[src/rtl/load_store_sequencer_pkg.sv]
// Shared types for the data-memory load/store sequencer: access-size encoding,
// sequencer states and the write-lane payload.
package load_store_sequencer_pkg;

  localparam int unsigned DATA_WIDTH = 32;
  localparam int unsigned STRB_WIDTH = DATA_WIDTH / 8;

  typedef enum logic [2:0] {
    NONE               = 3'd0,
    BYTE               = 3'd1,
    HALF_WORD          = 3'd2,
    WORD               = 3'd3,
    BYTE_UNSIGNED      = 3'd4,
    HALF_WORD_UNSIGNED = 3'd5
  } truncSrc;

  typedef enum logic [1:0] {
    IDLE   = 2'd0,
    REQ    = 2'd1,
    WAIT_R = 2'd2,
    RESP   = 2'd3
  } lsuState;

  typedef struct packed {
    logic [STRB_WIDTH-1:0] wstrb;
    logic [DATA_WIDTH-1:0] wdata;
  } lsu_wlane_t;

  // NONE and the two unencoded values are illegal access sizes.
  function automatic logic trunc_legal(input logic [2:0] t);
    return (t != 3'(NONE)) && (t <= 3'(HALF_WORD_UNSIGNED));
  endfunction

endpackage

[src/rtl/lsu_data_align.sv]
// Combinational lane logic: byte strobes, store-data replication, word-aligned
// address, load extraction/extension and misalignment detection.
module lsu_data_align
  import load_store_sequencer_pkg::*;
#(
  parameter int unsigned ADDR_WIDTH = 32
) (
  input  logic [2:0]            trunc,
  input  logic [ADDR_WIDTH-1:0] addr,
  input  logic [DATA_WIDTH-1:0] wdata,
  input  logic [DATA_WIDTH-1:0] rdata,
  output logic [ADDR_WIDTH-1:0] addr_aligned,
  output lsu_wlane_t            wlane,
  output logic [DATA_WIDTH-1:0] rdata_ext,
  output logic                  misaligned
);

  logic [1:0]            off;
  logic [1:0]            eoff;
  logic [DATA_WIDTH-1:0] shifted;

  assign addr_aligned = {addr[ADDR_WIDTH-1:2], 2'b00};

  // Misaligned halves/words are force-aligned by clearing the offending offset bits.
  always_comb begin
    off        = addr[1:0];
    eoff       = off;
    misaligned = 1'b0;
    wlane      = '0;
    rdata_ext  = '0;
    case (trunc)
      HALF_WORD, HALF_WORD_UNSIGNED: begin
        misaligned = off[0];
        eoff       = {off[1], 1'b0};
      end
      WORD: begin
        misaligned = (off != 2'd0);
        eoff       = 2'd0;
      end
      default: ;
    endcase
    shifted = rdata >> {eoff, 3'b000};
    case (trunc)
      BYTE, BYTE_UNSIGNED: begin
        wlane.wstrb = STRB_WIDTH'(1) << eoff;
        wlane.wdata = {4{wdata[7:0]}};
        rdata_ext   = (trunc == BYTE) ? {{24{shifted[7]}}, shifted[7:0]}
                                      : {24'd0, shifted[7:0]};
      end
      HALF_WORD, HALF_WORD_UNSIGNED: begin
        wlane.wstrb = STRB_WIDTH'(3) << eoff;
        wlane.wdata = {2{wdata[15:0]}};
        rdata_ext   = (trunc == HALF_WORD) ? {{16{shifted[15]}}, shifted[15:0]}
                                           : {16'd0, shifted[15:0]};
      end
      WORD: begin
        wlane.wstrb = '1;
        wlane.wdata = wdata;
        rdata_ext   = shifted;
      end
      default: ;
    endcase
  end

endmodule

[src/rtl/load_store_sequencer.sv]
// Sequences pipeline loads/stores onto a valid/ready data-memory bus with a watchdog.
// Define LSU_MISALIGNED_TRAP_EN to trap misaligned accesses instead of force-aligning.
module load_store_sequencer
  import load_store_sequencer_pkg::*;
#(
  parameter int unsigned ADDR_WIDTH     = 32,
  parameter int unsigned TIMEOUT_CYCLES = 255
) (
  input  logic                  clk,
  input  logic                  reset_n,
  input  logic                  req_valid,
  output logic                  req_ready,
  input  logic                  req_write,
  input  logic [2:0]            req_trunc,
  input  logic [ADDR_WIDTH-1:0] req_addr,
  input  logic [DATA_WIDTH-1:0] req_wdata,
  output logic                  mem_valid,
  input  logic                  mem_ready,
  output logic                  mem_write,
  output logic [ADDR_WIDTH-1:0] mem_addr,
  output logic [STRB_WIDTH-1:0] mem_wstrb,
  output logic [DATA_WIDTH-1:0] mem_wdata,
  input  logic                  mem_rvalid,
  input  logic [DATA_WIDTH-1:0] mem_rdata,
  output logic                  resp_valid,
  output logic [DATA_WIDTH-1:0] resp_rdata,
  output logic                  stall,
  output logic                  fault
);

  localparam int unsigned CNT_W = $clog2(TIMEOUT_CYCLES + 1);

`ifdef LSU_MISALIGNED_TRAP_EN
  localparam bit TRAP_MISALIGNED = 1'b1;
`else
  localparam bit TRAP_MISALIGNED = 1'b0;
`endif

  lsuState               state_q, state_d;
  logic [2:0]            trunc_q, trunc_d;
  logic [1:0]            off_q, off_d;
  logic [CNT_W-1:0]      cnt_q, cnt_d;
  logic                  req_ready_d, mem_valid_d, mem_write_d;
  logic [ADDR_WIDTH-1:0] mem_addr_d;
  logic [STRB_WIDTH-1:0] mem_wstrb_d;
  logic [DATA_WIDTH-1:0] mem_wdata_d, resp_rdata_d;
  logic                  resp_valid_d, fault_d, done;

  logic [2:0]            al_trunc;
  logic [ADDR_WIDTH-1:0] al_addr, al_addr_aligned;
  lsu_wlane_t            al_wlane;
  logic [DATA_WIDTH-1:0] al_rdata_ext;
  logic                  al_misaligned;

  // Align the incoming op while idle, the captured op while in flight.
  assign al_trunc = (state_q == IDLE) ? req_trunc : trunc_q;
  assign al_addr  = (state_q == IDLE) ? req_addr : ADDR_WIDTH'(off_q);

  lsu_data_align #(.ADDR_WIDTH(ADDR_WIDTH)) u_align (
    .trunc        (al_trunc),
    .addr         (al_addr),
    .wdata        (req_wdata),
    .rdata        (mem_rdata),
    .addr_aligned (al_addr_aligned),
    .wlane        (al_wlane),
    .rdata_ext    (al_rdata_ext),
    .misaligned   (al_misaligned)
  );

  assign stall = ((state_q == IDLE) && req_valid) || (state_q == REQ) || (state_q == WAIT_R);

  // Next-state and next-output logic.
  always_comb begin
    state_d      = state_q;
    trunc_d      = trunc_q;
    off_d        = off_q;
    cnt_d        = cnt_q;
    mem_valid_d  = mem_valid;
    mem_write_d  = mem_write;
    mem_addr_d   = mem_addr;
    mem_wstrb_d  = mem_wstrb;
    mem_wdata_d  = mem_wdata;
    resp_valid_d = 1'b0;
    resp_rdata_d = '0;
    fault_d      = 1'b0;
    done         = 1'b0;
    case (state_q)
      IDLE: begin
        if (req_valid) begin
          if (!trunc_legal(req_trunc) || (TRAP_MISALIGNED && al_misaligned)) begin
            state_d      = RESP;
            resp_valid_d = 1'b1;
            fault_d      = 1'b1;
          end else begin
            state_d     = REQ;
            trunc_d     = req_trunc;
            off_d       = req_addr[1:0];
            cnt_d       = '0;
            mem_valid_d = 1'b1;
            mem_write_d = req_write;
            mem_addr_d  = al_addr_aligned;
            mem_wstrb_d = req_write ? al_wlane.wstrb : '0;
            mem_wdata_d = req_write ? al_wlane.wdata : '0;
          end
        end
      end
      REQ, WAIT_R: begin
        if ((state_q == REQ) && mem_ready) begin
          mem_valid_d = 1'b0;
          if (mem_write || mem_rvalid) done = 1'b1;
          else state_d = WAIT_R;
        end else if ((state_q == WAIT_R) && mem_rvalid) begin
          done = 1'b1;
        end
        // A completing access wins over a watchdog expiry in the same cycle.
        if (done) begin
          state_d      = RESP;
          resp_valid_d = 1'b1;
          resp_rdata_d = mem_write ? '0 : al_rdata_ext;
        end else if (cnt_q == CNT_W'(TIMEOUT_CYCLES - 1)) begin
          state_d      = RESP;
          mem_valid_d  = 1'b0;
          resp_valid_d = 1'b1;
          fault_d      = 1'b1;
        end else begin
          cnt_d = cnt_q + CNT_W'(1);
        end
      end
      RESP: begin
        state_d = IDLE;
        cnt_d   = '0;
      end
      default: state_d = IDLE;
    endcase
    req_ready_d = (state_d == IDLE);
  end

  always_ff @(posedge clk or negedge reset_n) begin
    if (!reset_n) begin
      state_q    <= IDLE;
      trunc_q    <= '0;
      off_q      <= '0;
      cnt_q      <= '0;
      req_ready  <= 1'b1;
      mem_valid  <= 1'b0;
      mem_write  <= 1'b0;
      mem_addr   <= '0;
      mem_wstrb  <= '0;
      mem_wdata  <= '0;
      resp_valid <= 1'b0;
      resp_rdata <= '0;
      fault      <= 1'b0;
    end else begin
      state_q    <= state_d;
      trunc_q    <= trunc_d;
      off_q      <= off_d;
      cnt_q      <= cnt_d;
      req_ready  <= req_ready_d;
      mem_valid  <= mem_valid_d;
      mem_write  <= mem_write_d;
      mem_addr   <= mem_addr_d;
      mem_wstrb  <= mem_wstrb_d;
      mem_wdata  <= mem_wdata_d;
      resp_valid <= resp_valid_d;
      resp_rdata <= resp_rdata_d;
      fault      <= fault_d;
    end
  end

endmodule

[config.mk]
export PLATFORM = ihp-sg13g2
export DESIGN_NAME = load_store_sequencer
export DESIGN_NICKNAME = d
export VERILOG_FILES = /design/src/rtl/load_store_sequencer_pkg.sv /design/src/rtl/lsu_data_align.sv /design/src/rtl/load_store_sequencer.sv
export SDC_FILE = /design/constraint.sdc
export NUM_CORES = 1
export LEC_CHECK = 0
export BUFFER_PORTS_ARGS = -buffer_cell sg13g2_buf_2
export CORE_AREA = 25 25 170 173
export CTS_BUF_LIST = sg13g2_buf_2 sg13g2_buf_4 sg13g2_buf_8
export DETAILED_ROUTE_END_ITERATION = 16
export DIE_AREA = 0 0 195 198
export GPL_ROUTABILITY_DRIVEN = 0
export PLACE_DENSITY = 0.91
export SYNTH_ARGS = -nofsm -noshare
export SYNTH_HDL_FRONTEND = slang
export SYNTH_HIERARCHICAL = 1
export SYNTH_SLANG_ARGS = --single-unit
[constraint.sdc]
create_clock -name clk -period 5.55 [get_ports clk]
set_input_delay 0 -clock clk [delete_from_list [all_inputs] [get_ports clk]]
set_output_delay 0 -clock clk [all_outputs]
set_load 0.005 [all_outputs]
==> impl_summary.log, run 1 <==
[metrics] run status: finished with violations
[metrics] violations in the final reports: max-fanout violations
[metrics] layout cell share with drive strength beyond 1: 26.40%
[metrics] clock period minus worst slack: 2.525 ns
[metrics] # nets final: 1156
[metrics] Clock Tree Buf Depth: 3
[metrics] net switching power figure: about 1.3 mW
[metrics] antenna violation net count after detailed routing: 0
[metrics] type of the worst min-delay path: in2reg
[metrics] number of buffers inserted during clock tree synthesis: 49
[metrics] final core area utilization: about three quarters
[metrics] required time of the critical path: 5.73 ns
[metrics] DR DRC count: 0
[metrics] routed wire length per instance: roughly 32 um
[metrics] routed length on Metal4: 2.348 mm
[metrics] number of antenna violations at the first check in global routing: 0
[metrics] antenna diode instance count: 0
[metrics] average size of a mapped cell: ~16 um^2
[metrics] Max-slew headroom: around four fifths
[metrics] half-perimeter wire length of the detailed placement result: 23.62 mm
[metrics] WL Metal3: 13.51 mm
[metrics] number of top-level pins: 211
[metrics] Startpoint Class: flip-flop
[metrics] initial core utilization: 58.15%
[metrics] number of rows created at floorplan: 38
[metrics] Internal Dissipation: 2.929 mW
[metrics] wire length reported by the detailed router: ~34 mm
[metrics] final hold violation count: 0
[metrics] post-cts repair resize count: 0
[metrics] final clock period utilization by the worst path: a little under half
[metrics] number of standard cells after synthesis: about 740
[metrics] CTS H-tree depth: 5
[metrics] Yosys warning count: 4
[metrics] number of post-CTS setup repair buffers: 0
[metrics] area growth from synthesis to layout: 31.89%
[metrics] Clock Root Buffer: sg13g2_buf_8
[metrics] hold path startpoint: mem_rdata[9]
[metrics] pins over their fanout limit: 1
[metrics] setup clock skew after layout: 0.01076 ns
[metrics] Die X: 195 um
[metrics] floorplan die area: 0.03861 mm^2
[metrics] Metal2 Routed Length: 18.27 mm
[metrics] Worst R2R Start: state_q[0]
[metrics] drt pass-1 iters: 5
[metrics] Crit path arrival time: 2.70 ns
[metrics] number of well taps: 0
[metrics] Total Negative Setup Slacks: 0 ns
[metrics] via count of the routed design: 6821
[metrics] unrepaired setup endpoints after global routing: no
[metrics] GRT Residual Overflow: 0
[metrics] Seq pwr share: between 40% and 50%
[metrics] CTS tree: done
[metrics] switching part of the total: 30.25%
[metrics] cell leakage power: 449.3 nW
[metrics] power per unit of standard cell area: approximately 260 mW/mm^2
[metrics] standard cell core area: 0.02075 mm^2
[metrics] worst-path maximum fanout: 8
[metrics] Worst Reg2Reg Path Length in Cells: 12
[metrics] start-to-end type of the worst setup path: reg2reg
[metrics] largest voltage drop on the vdd net: 0.003535 V
[metrics] number of global-route vias before repair: 6568
[metrics] later-pin clock latency in the skew report: 0.30 ns
[metrics] height of the die: approximately 200 um
[metrics] vias per cell: around 6.5
[metrics] total global routing track utilization: 11.49%
[metrics] clock slew at reported path FFs: 0.03 ns
[metrics] sink count of the clock tree: 120
[metrics] transition at the pin with the smallest max-transition slack: 0.5110 ns
[metrics] combinational share of power: between 30% and 40%
[metrics] Highest Clock Rate: 396.0 MHz
[metrics] source of the critical timing path: state_q[0]
[metrics] number of cells traversed by the worst hold path: 4
[metrics] Worst Setup End Kind: flip-flop
[metrics] total of buffers placed on input and output ports: 210
[metrics] first-pass GRT wire length: 49.99 mm
[metrics] maximum number of pins on one net before global-route repair: 17
[metrics] Netlist Area Pre-Place: 0.01207 mm^2
[metrics] starting DRC count in detailed routing: 574
[metrics] Setup Viol. Count Final: 0
[metrics] clock share of power: a little under a quarter
[metrics] fin. max-slew vios: 0
[metrics] max cap viols: 0
[metrics] number of inserted filler cells in the final layout: 827
-- worst max-delay path, stage by stage, from the launching register on --
cell and delay (ns):
sg13g2_dfrbpq_1 0.21, sg13g2_nor2_1 0.11, sg13g2_buf_1 0.23, sg13g2_mux2_1 0.26, sg13g2_buf_1 0.14, sg13g2_nand3b_1 0.25, sg13g2_or2_1 0.17, sg13g2_a221oi_1 0.16
sg13g2_or4_1 0.26, sg13g2_buf_1 0.22, sg13g2_buf_1 0.22, sg13g2_o21ai_1 0.09, sg13g2_and2_1 0.08
-- path summary, 6_finish.rpt --
check	endpoint	slack, ns
worst max-delay path	resp_rdata[14]	3.02
worst min-delay path	resp_rdata[9]	0.01
worst max register to register	resp_rdata[14]	3.02
worst min register to register	mem_wdata[14]	0.28
max in group asynchronous	resp_rdata[17]	4.26
min in group asynchronous	mem_addr[30]	0.31
-- state kept, by name, summed over array words and instances, names as in the netlist, 2 cells and up --
name,flops
mem_addr,32
mem_wdata,32
resp_rdata,32
cnt_q,8
mem_wstrb,4
trunc_q,3
off_q,2
state_q,2
-- layout by cell type, fill, tap and decap left out, types with 18 or more instances in the layout --
cell and count:
sg13g2_dfrbpq_1 120, sg13g2_a22oi_1 26, sg13g2_a21oi_1 61, sg13g2_buf_8 49, sg13g2_inv_1 35, sg13g2_buf_1 85, sg13g2_nor2_1 18, sg13g2_nand2_1 94
sg13g2_buf_2 210, sg13g2_dlygate4sd3_1 55, sg13g2_and2_1 93, sg13g2_mux2_1 51, sg13g2_o21ai_1 67
-- final cells by class --
class	count	area [um^2]	share of cell area (%)
Sequential cell	120	5879	36.94
Timing Repair Buffer	350	3420	21.49
Clock inverter	8	43.55	0.2736
Inverter	27	147.0	0.9234
Clock buffer	49	1156	7.262
Tie cell	2	14.52	0.09120
Multi-Input combinational cell	501	5256	33.03
-- layer usage --
metal | part of all wire, % | global-route usage (%) | up-vias
Metal1 | - | - | 3214
Metal5 | 0.015 | 0 | -
Metal4 | 6.9 | 0.9266 | 2
Metal2 | 54 | 31.23 | 3257
Metal3 | 40 | 15.77 | 348
-- per-stage QoR --
stage / hold WS [ns] / instances / worst slack, ns / area [um^2] / total power [mW]
2_1_floorplan: 0.07497 / 738 / 3.726 / 12070 / 2.704
3_3_place_gp: 0.1969 / 945 / 3.246 / 13820 / 3.089
3_5_place_dp: 0.2035 / 945 / 3.111 / 13820 / 3.131
4_1_cts: 0.0008497 / 1054 / 3.059 / 15870 / 4.138
5_1_grt: 0.0002408 / 1057 / 2.872 / 15920 / 4.399
6_report: 0.01079 / 1057 / 3.025 / 15920 / 4.200
-- power by group through the flow --
stage	logic (mW)	clock network, mW	registers (mW)
final	1.54	0.973	1.68
after global routing	1.67	1.02	1.71
after CTS	1.50	0.961	1.68
after detailed placement	1.45	0	1.68
after global placement	1.42	0	1.67
after floorplan	1.04	0	1.66
-- repair_timing --
item / CTS / global route
hold buffers: 52 / 3
endpoints found under the hold margin: 54 / 3
setup endpoints to repair: 0 / 0
No activity file was read; power rests on OpenSTA's default activity.
==> run 2, diff against run 1 <==
--- a/config.mk
+++ b/config.mk
@@ -6,12 +6,12 @@
 export NUM_CORES = 1
 export LEC_CHECK = 0
 export BUFFER_PORTS_ARGS = -buffer_cell sg13g2_buf_2
-export CORE_AREA = 25 25 170 173
+export CORE_AREA = 25 25 184 187
 export CTS_BUF_LIST = sg13g2_buf_2 sg13g2_buf_4 sg13g2_buf_8
 export DETAILED_ROUTE_END_ITERATION = 16
-export DIE_AREA = 0 0 195 198
+export DIE_AREA = 0 0 209 212
 export GPL_ROUTABILITY_DRIVEN = 0
-export PLACE_DENSITY = 0.91
+export PLACE_DENSITY = 0.81
 export SYNTH_ARGS = -nofsm -noshare
 export SYNTH_HDL_FRONTEND = slang
 export SYNTH_HIERARCHICAL = 1
==> constraint.sdc (replaced) <==
create_clock -name clk -period 2.22 [get_ports clk]
set_input_delay 0 -clock clk [delete_from_list [all_inputs] [get_ports clk]]
set_output_delay 0 -clock clk [all_outputs]
set_load 0.005 [all_outputs]
==> impl_summary.log, run 2 (synthesized netlist as in run 1, its figures left out) <==
[metrics] later-pin clock latency in the skew report: 0.30 ns (about the same)
[metrics] instance count after placement with tap cells included: 955 (was 945)
[metrics] cell leakage power: 698.1 nW (was 449.3 nW)
[metrics] number of rows created at floorplan: 42 (was 38)
[metrics] setup clock skew after layout: 0.007760 ns (was 0.01076 ns)
[metrics] fin. max-slew vios: 0 (unchanged)
[metrics] Highest Clock Rate: 508.3 MHz (was 396.0 MHz)
[metrics] post-route worst hold slack: 0.001673 ns (was 0.01079 ns)
[metrics] Clock Root Buffer: sg13g2_buf_8 (unchanged)
[metrics] GRT Residual Overflow: 0 (unchanged)
[metrics] antenna diode instance count: 0 (unchanged)
[metrics] clock period minus worst slack: 1.967 ns (was 2.525 ns)
[metrics] cell with the most instances on the worst path: sg13g2_buf_1 (unchanged)
[metrics] routed wire length per instance: 30.92 um (was 32.29 um)
[metrics] unrepaired setup endpoints after global routing: no (unchanged)
[metrics] type of the worst min-delay path: in2reg (unchanged)
[metrics] CTS tree: done (unchanged)
[metrics] height of the die: 212 um (was 198 um)
[metrics] floorplan die area: 0.04431 mm^2 (was 0.03861 mm^2)
[metrics] power per unit of standard cell area: 645.8 mW/mm^2 (was 263.9 mW/mm^2)
[metrics] drt pass-1 iters: 4 (was 5)
[metrics] number of top-level pins: 211 (unchanged)
[metrics] Worst R2R Start: state_q[0] (unchanged)
[metrics] CP max stage cell: sg13g2_dlygate4sd3_1 (was sg13g2_mux2_1)
[metrics] total of buffers placed on input and output ports: 210 (unchanged)
[metrics] total global routing track utilization: 9.669% (was 11.49%)
[metrics] final clock period utilization by the worst path: 88.61% (was 45.50%)
[metrics] run status: finished with violations (unchanged)
[metrics] WP buf/inv: 3 (was 4)
[metrics] Worst Setup End Kind: flip-flop (unchanged)
[metrics] number of cells traversed by the worst hold path: 4 (unchanged)
[metrics] Max stage delay on crit path: 0.38 ns (was 0.26 ns)
[metrics] Critical Path, Cell by Cell: nor2_2 > mux2_1 > buf_1 > nor3_1 > a21oi_1 > buf_1 > and2_1 > nand2_1 > dlygate4sd3_1 > o21ai_1 (was nor2_1 > buf_1 > mux2_1 > buf_1 > nand3b_1 > or2_1 > a221oi_1 > or4_1 > buf_1 > buf_1 > o21ai_1 > and2_1)
[metrics] Cell Count, Final, Fillers Out: 1080 (was 1057)
[metrics] half-perimeter wire length of the detailed placement result: 23.73 mm (was 23.62 mm)
[metrics] violations in the final reports: max-fanout violations (unchanged)
[metrics] layout cell share with drive strength beyond 1: 26.39% (was 26.40%)
[metrics] wire length reported by the detailed router: 33.40 mm (was 34.13 mm)
[metrics] via count of the routed design: 6580 (was 6821)
[metrics] first-pass GRT wire length: 48.12 mm (was 49.99 mm)
[metrics] Setup Viol. Count Final: 0 (unchanged)
[metrics] pins over their fanout limit: 1 (unchanged)
[metrics] leading cell types in the layout, fill and taps excluded: sg13g2_buf_2 (215), sg13g2_dfrbpq_1 (120), sg13g2_nand2_1 (94) (was sg13g2_buf_2 (210), sg13g2_dfrbpq_1 (120), sg13g2_nand2_1 (94))
[metrics] required time of the critical path: 2.39 ns (was 5.73 ns)
[metrics] CTS H-tree depth: 5 (unchanged)
[metrics] R2R setup slack: 0.25 ns (was 3.02 ns)
[metrics] number of post-CTS setup repair buffers: 0 (unchanged)
[metrics] transition at the pin with the smallest max-transition slack: 0.3742 ns (was 0.5110 ns)
[metrics] final hold violation count: 0 (unchanged)
[metrics] Crit path arrival time: 2.14 ns (was 2.70 ns)
[metrics] standard cell core area: 0.02515 mm^2 (was 0.02075 mm^2)
[metrics] DR DRC count: 0 (unchanged)
[metrics] max cap viols: 0 (unchanged)
[metrics] largest voltage drop on the vdd net: 0.005584 V (was 0.003535 V)
[metrics] hold path startpoint: req_wdata[2] (was mem_rdata[9])
[metrics] clock slew at reported path FFs: 0.02 ns (was 0.03 ns)
[metrics] initial core utilization: 47.99% (was 58.15%)
[metrics] starting DRC count in detailed routing: 398 (was 574)
[metrics] Max-slew headroom: 85.07% (was 79.62%)
[metrics] antenna violation net count after detailed routing: 0 (unchanged)
[metrics] Startpoint Class: flip-flop (unchanged)
[metrics] area of all placed cells without fillers: 0.01621 mm^2 (was 0.01592 mm^2)
[metrics] number of well taps: 0 (unchanged)
[metrics] Die X: 209 um (was 195 um)
[metrics] Clock Tree Buf Depth: 3 (unchanged)
[metrics] worst-path maximum fanout: 8 (unchanged)
[metrics] sink count of the clock tree: 120 (unchanged)
[metrics] number of inserted filler cells in the final layout: 1231 (was 827)
[metrics] number of buffers inserted during clock tree synthesis: 49 (unchanged)
[metrics] start-to-end type of the worst setup path: reg2reg (unchanged)
[metrics] placed instance area: 0.01390 mm^2 (was 0.01382 mm^2)
[metrics] # nets final: 1179 (was 1156)
[metrics] most common cell after layout, fill and taps aside: sg13g2_buf_2 (unchanged)
[metrics] number of global-route vias before repair: 6392 (was 6568)
[metrics] vias per cell: 6.093 (was 6.453)
[metrics] Total Negative Setup Slacks: 0 ns (unchanged)
[metrics] area growth from synthesis to layout: 34.36% (was 31.89%)
[metrics] cell class contributing the biggest share of worst-path delay: buffers and inverters (was simple AND/OR/NAND/NOR gates)
[metrics] maximum number of pins on one net before global-route repair: 17 (unchanged)
[metrics] Critical R2R Capture: mem_wdata[0] (was resp_rdata[14])
[metrics] final core area utilization: 64.47% (was 76.69%)
[metrics] terminating pin of the worst hold path: mem_wdata[2] (was resp_rdata[9])
[metrics] Worst Reg2Reg Path Length in Cells: 10 (was 12)
[metrics] number of antenna violations at the first check in global routing: 0 (unchanged)
[metrics] largest registers: mem_addr x32, mem_wdata x32, resp_rdata x32 (unchanged)
==> run 2: worst reg2reg max path: cells and delay by family, from the launching register on <==
| family | cells | stage delay [ns] |
|---|---|---|
| muxes | 1 | 0.24 |
| AOI/OAI and AO/OA | 2 | 0.25 |
| DFF | 1 | 0.20 |
| buffers and inverters | 3 | 0.75 |
| and+or+nand+nor | 4 | 0.39 |
==> run 2: how the worst max path moves through the flow <==
stage	startpoint	cells after the start	to
3_5_place_dp	state_q[1]	10	resp_rdata[25]
3_3_place_gp	state_q[1]	10	resp_rdata[17]
2_1_floorplan	state_q[0]	13	resp_rdata[11]
4_1_cts	state_q[0]	10	mem_wdata[0]
5_1_grt	state_q[0]	10	mem_wdata[0]
6_report	state_q[0]	10	mem_wdata[0]
==> run 2: cell type report <==
| cell class | count | area [um^2] | area share, % |
|---|---|---|---|
| Sequential cell | 120 | 5879 | 36.26 |
| Clock buffer | 49 | 1156 | 7.128 |
| Clock inverter | 8 | 43.55 | 0.2686 |
| Inverter | 27 | 147.0 | 0.9064 |
| Timing Repair Buffer | 373 | 3714 | 22.91 |
| Multi-Input combinational cell | 501 | 5260 | 32.44 |
| Tie cell | 2 | 14.52 | 0.08953 |
==> run 2: report_power, final <==
part / total [mW] / internal (mW) / switching, mW
Sequential: 4.20 / 3.94 / 0.259
Combinational: 3.85 / 1.80 / 2.05
Clock: 2.42 / 1.62 / 0.803
Total: 10.5 / 7.36 / 3.11
==> run 2: routing by layer <==
layer,routed length [um],GRT usage (%),vias up
Metal1,-,-,3257
Metal2,18030,25.37,3085
Metal3,13790,14.20,236
Metal4,1576,0.4338,2
Metal5,3,0,-
==> run 2: what timing repair did <==
item | 4_1_cts | 5_1_grt
resized for setup | 0 | 1
hold buffers | 64 | 4
hold endpoints to repair | 64 | 4
setup endpoints to repair | 0 | 4
==> run 2: through the flow <==
stage / power (mW) / setup slack (ns)
floorplan: 6.759 / 0.3959
global placement: 7.804 / 0.3001
detailed placement: 7.873 / 0.1992
CTS: 10.37 / 0.1214
global route: 10.99 / 0.07928
finish: 10.47 / 0.2528
==> run 3, diff against run 2 <==
--- a/config.mk
+++ b/config.mk
@@ -5,7 +5,7 @@
 export SDC_FILE = /design/constraint.sdc
 export NUM_CORES = 1
 export LEC_CHECK = 0
-export BUFFER_PORTS_ARGS = -buffer_cell sg13g2_buf_2
+export BUFFER_PORTS_ARGS = -buffer_cell sg13g2_buf_1
 export CORE_AREA = 25 25 184 187
 export CTS_BUF_LIST = sg13g2_buf_2 sg13g2_buf_4 sg13g2_buf_8
 export DETAILED_ROUTE_END_ITERATION = 16
==> impl_summary.log, run 3 (synthesized netlist as in run 1, its figures left out) <==
[metrics] hold path startpoint: mem_rdata[22] (was req_wdata[2])
[metrics] number of global-route vias before repair: 6260 (was 6392)
[metrics] Total Negative Setup Slacks: 0 ns (unchanged)
[metrics] antenna violation net count after detailed routing: 0 (unchanged)
[metrics] number of inserted filler cells in the final layout: 1265 (was 1231)
[metrics] largest voltage drop on the vdd net: 0.009354 V (was 0.005584 V)
[metrics] GRT Residual Overflow: 0 (unchanged)
[metrics] type of the worst min-delay path: in2reg (unchanged)
[metrics] Clock Root Buffer: sg13g2_buf_8 (unchanged)
[metrics] final hold violation count: 0 (unchanged)
[metrics] start-to-end type of the worst setup path: reg2reg (unchanged)
[metrics] CTS tree: done (unchanged)
[metrics] first-pass GRT wire length: 47.09 mm (was 48.12 mm)
[metrics] violations in the final reports: max-fanout violations (unchanged)
[metrics] total global routing track utilization: 9.429% (was 9.669%)
[metrics] area growth from synthesis to layout: 28.00% (was 34.36%)
[metrics] Setup Viol. Count Final: 0 (unchanged)
[metrics] number of well taps: 0 (unchanged)
[metrics] Highest Clock Rate: 496.9 MHz (was 508.3 MHz)
[metrics] unrepaired setup endpoints after global routing: no (unchanged)
[metrics] pins over their fanout limit: 1 (unchanged)
[metrics] wire length reported by the detailed router: 31.78 mm (was 33.40 mm)
[metrics] largest registers: mem_addr x32, mem_wdata x32, resp_rdata x32 (unchanged)
[metrics] Cell Count, Final, Fillers Out: 1054 (was 1080)
[metrics] max cap viols: 0 (unchanged)
[metrics] number of antenna violations at the first check in global routing: 0 (unchanged)
[metrics] instance count after placement with tap cells included: 951 (was 955)
[metrics] routed length on Metal4: 1.376 mm (was 1.576 mm)
[metrics] antenna diode instance count: 0 (unchanged)
[metrics] number of top-level pins: 211 (unchanged)
[metrics] setup clock skew after layout: 0.007014 ns (was 0.007760 ns)
[metrics] later-pin clock latency in the skew report: 0.31 ns (was 0.30 ns)
[metrics] CTS H-tree depth: 5 (unchanged)
[metrics] total of buffers placed on input and output ports: 210 (unchanged)
[metrics] initial core utilization: 47.99% (unchanged)
[metrics] source of the critical timing path: state_q[0] (unchanged)
[metrics] Max-slew headroom: 78.32% (was 85.07%)
[metrics] Die X: 209 um (unchanged)
[metrics] clock slew at reported path FFs: 0.02 ns (about the same)
[metrics] Metal2 Routed Length: 16.87 mm (was 18.03 mm)
[metrics] sink count of the clock tree: 120 (unchanged)
[metrics] final clock period utilization by the worst path: 90.66% (was 88.61%)
[metrics] WL Metal3: 13.53 mm (was 13.79 mm)
[metrics] floorplan die area: 0.04431 mm^2 (unchanged)
[metrics] vias per cell: 6.129 (was 6.093)
[metrics] fin. max-slew vios: 0 (unchanged)
[metrics] height of the die: 212 um (unchanged)
[metrics] routed wire length per instance: 30.16 um (was 30.92 um)
[metrics] required time of the critical path: 2.39 ns (about the same)
[metrics] leading cell types in the layout, fill and taps excluded: sg13g2_buf_1 (295), sg13g2_dfrbpq_1 (120), sg13g2_nand2_1 (94) (was sg13g2_buf_2 (215), sg13g2_dfrbpq_1 (120), sg13g2_nand2_1 (94))
[metrics] run status: finished with violations (unchanged)
[metrics] # nets final: 1153 (was 1179)
[metrics] half-perimeter wire length of the detailed placement result: 23.52 mm (was 23.73 mm)
[metrics] cell with the most instances on the worst path: sg13g2_buf_1 (unchanged)
[metrics] clock period minus worst slack: 2.013 ns (was 1.967 ns)
[metrics] maximum number of pins on one net before global-route repair: 17 (unchanged)
[metrics] most common cell after layout, fill and taps aside: sg13g2_buf_1 (was sg13g2_buf_2)
[metrics] Crit path arrival time: 2.18 ns (was 2.14 ns)
[metrics] Critical Path, Cell by Cell: nor2_1 > mux2_1 > nor2b_1 > buf_1 > buf_1 > buf_1 > a221oi_1 > a21oi_1 > nand2_1 > o21ai_1 (was nor2_2 > mux2_1 > buf_1 > nor3_1 > a21oi_1 > buf_1 > and2_1 > nand2_1 > dlygate4sd3_1 > o21ai_1)
[metrics] Worst R2R Start: state_q[0] (unchanged)
[metrics] number of rows created at floorplan: 42 (unchanged)
[metrics] cell class contributing the biggest share of worst-path delay: buffers and inverters (unchanged)
[metrics] CP max stage cell: sg13g2_mux2_1 (was sg13g2_dlygate4sd3_1)
[metrics] cell leakage power: 722.4 nW (was 698.1 nW)
[metrics] transition at the pin with the smallest max-transition slack: 0.5437 ns (was 0.3742 ns)
[metrics] Worst Setup End Kind: flip-flop (unchanged)
[metrics] Max stage delay on crit path: 0.27 ns (was 0.38 ns)
[metrics] Startpoint Class: flip-flop (unchanged)
[metrics] number of buffers inserted during clock tree synthesis: 49 (unchanged)
[metrics] power per unit of standard cell area: 661.1 mW/mm^2 (was 645.8 mW/mm^2)
[metrics] via count of the routed design: 6460 (was 6580)
[metrics] layout cell share with drive strength beyond 1: 7.211% (was 26.39%)
[metrics] starting DRC count in detailed routing: 397 (was 398)
[metrics] uppermost signal routing layer after detailed routing: Metal5 (unchanged)
[metrics] Clock Tree Buf Depth: 3 (unchanged)
[metrics] worst-path maximum fanout: 8 (unchanged)
[metrics] WP buf/inv: 3 (unchanged)
[metrics] standard cell core area: 0.02515 mm^2 (unchanged)
[metrics] DR DRC count: 0 (unchanged)
[metrics] drt pass-1 iters: 5 (was 4)
[run 3: timing repair]
action	4_1_cts	5_1_grt
setup buffers	0	0
resized for setup	0	1
endpoints found under the setup margin	0	1
endpoints found under the hold margin	47	0
hold buffers	46	0
[run 3: final timing paths]
| check | to | slack (ns) | depth (start not counted) |
|---|---|---|---|
| setup / recovery | mem_wdata[25] | 0.21 | 10 |
| max in group asynchronous | mem_wdata[5] | 1.46 | 4 |
| hold / removal | resp_rdata[22] | 0.01 | 4 |
| min in group asynchronous | cnt_q[5] | 0.08 | 1 |
| hold reg to reg | mem_wdata[4] | 0.28 | 2 |
| setup reg to reg | mem_wdata[25] | 0.21 | 10 |
[run 3: power by group]
group | switching (mW) | internal, mW
combinational | 2.01 | 1.62
clock | 0.782 | 1.62
sequential | 0.241 | 3.94
[run 3: per-layer routing]
| layer | vias to the layer above | track usage, % |
|---|---|---|
| Metal1 | 3211 | - |
| Metal2 | 3036 | 24.90 |
| Metal3 | 211 | 14.06 |
| Metal4 | 2 | 0 |
| Metal5 | - | 0 |
[run 3: final cells by class]
class | instances | area [um^2] | area share (%)
clock buffers | 49 | 1156 | 7.483
repair buffers | 347 | 2947 | 19.08
clock inverters | 8 | 43.55 | 0.2819
flip-flops and latches | 120 | 5879 | 38.06
inverters | 27 | 147.0 | 0.9515
tie cells | 2 | 14.52 | 0.09397
multi-input cells | 501 | 5260 | 34.05
[run 3: worst min-delay path, stage by stage]
cell	delay [ns]
sg13g2_buf_1	0.06
sg13g2_a21oi_1	0.10
sg13g2_nand2_2	0.06
sg13g2_and2_1	0.06
[run 3: per-stage QoR]
step / worst slack, ns / hold slack [ns] / utilization, % / power (mW) / instance area [um^2]
floorplan: 0.3959 / 0.07497 / - / 6.759 / 12070
global placement: 0.3044 / 0.2203 / 53.65 / 7.623 / 13490
detailed placement: 0.2520 / 0.2143 / 53.65 / 7.694 / 13490
CTS: 0.2128 / 0.001484 / 61.41 / 10.17 / 15440
global route: 0.001154 / 0.003647 / 61.42 / 10.77 / 15450
finish: 0.2074 / 0.01340 / 61.42 / 10.21 / 15450
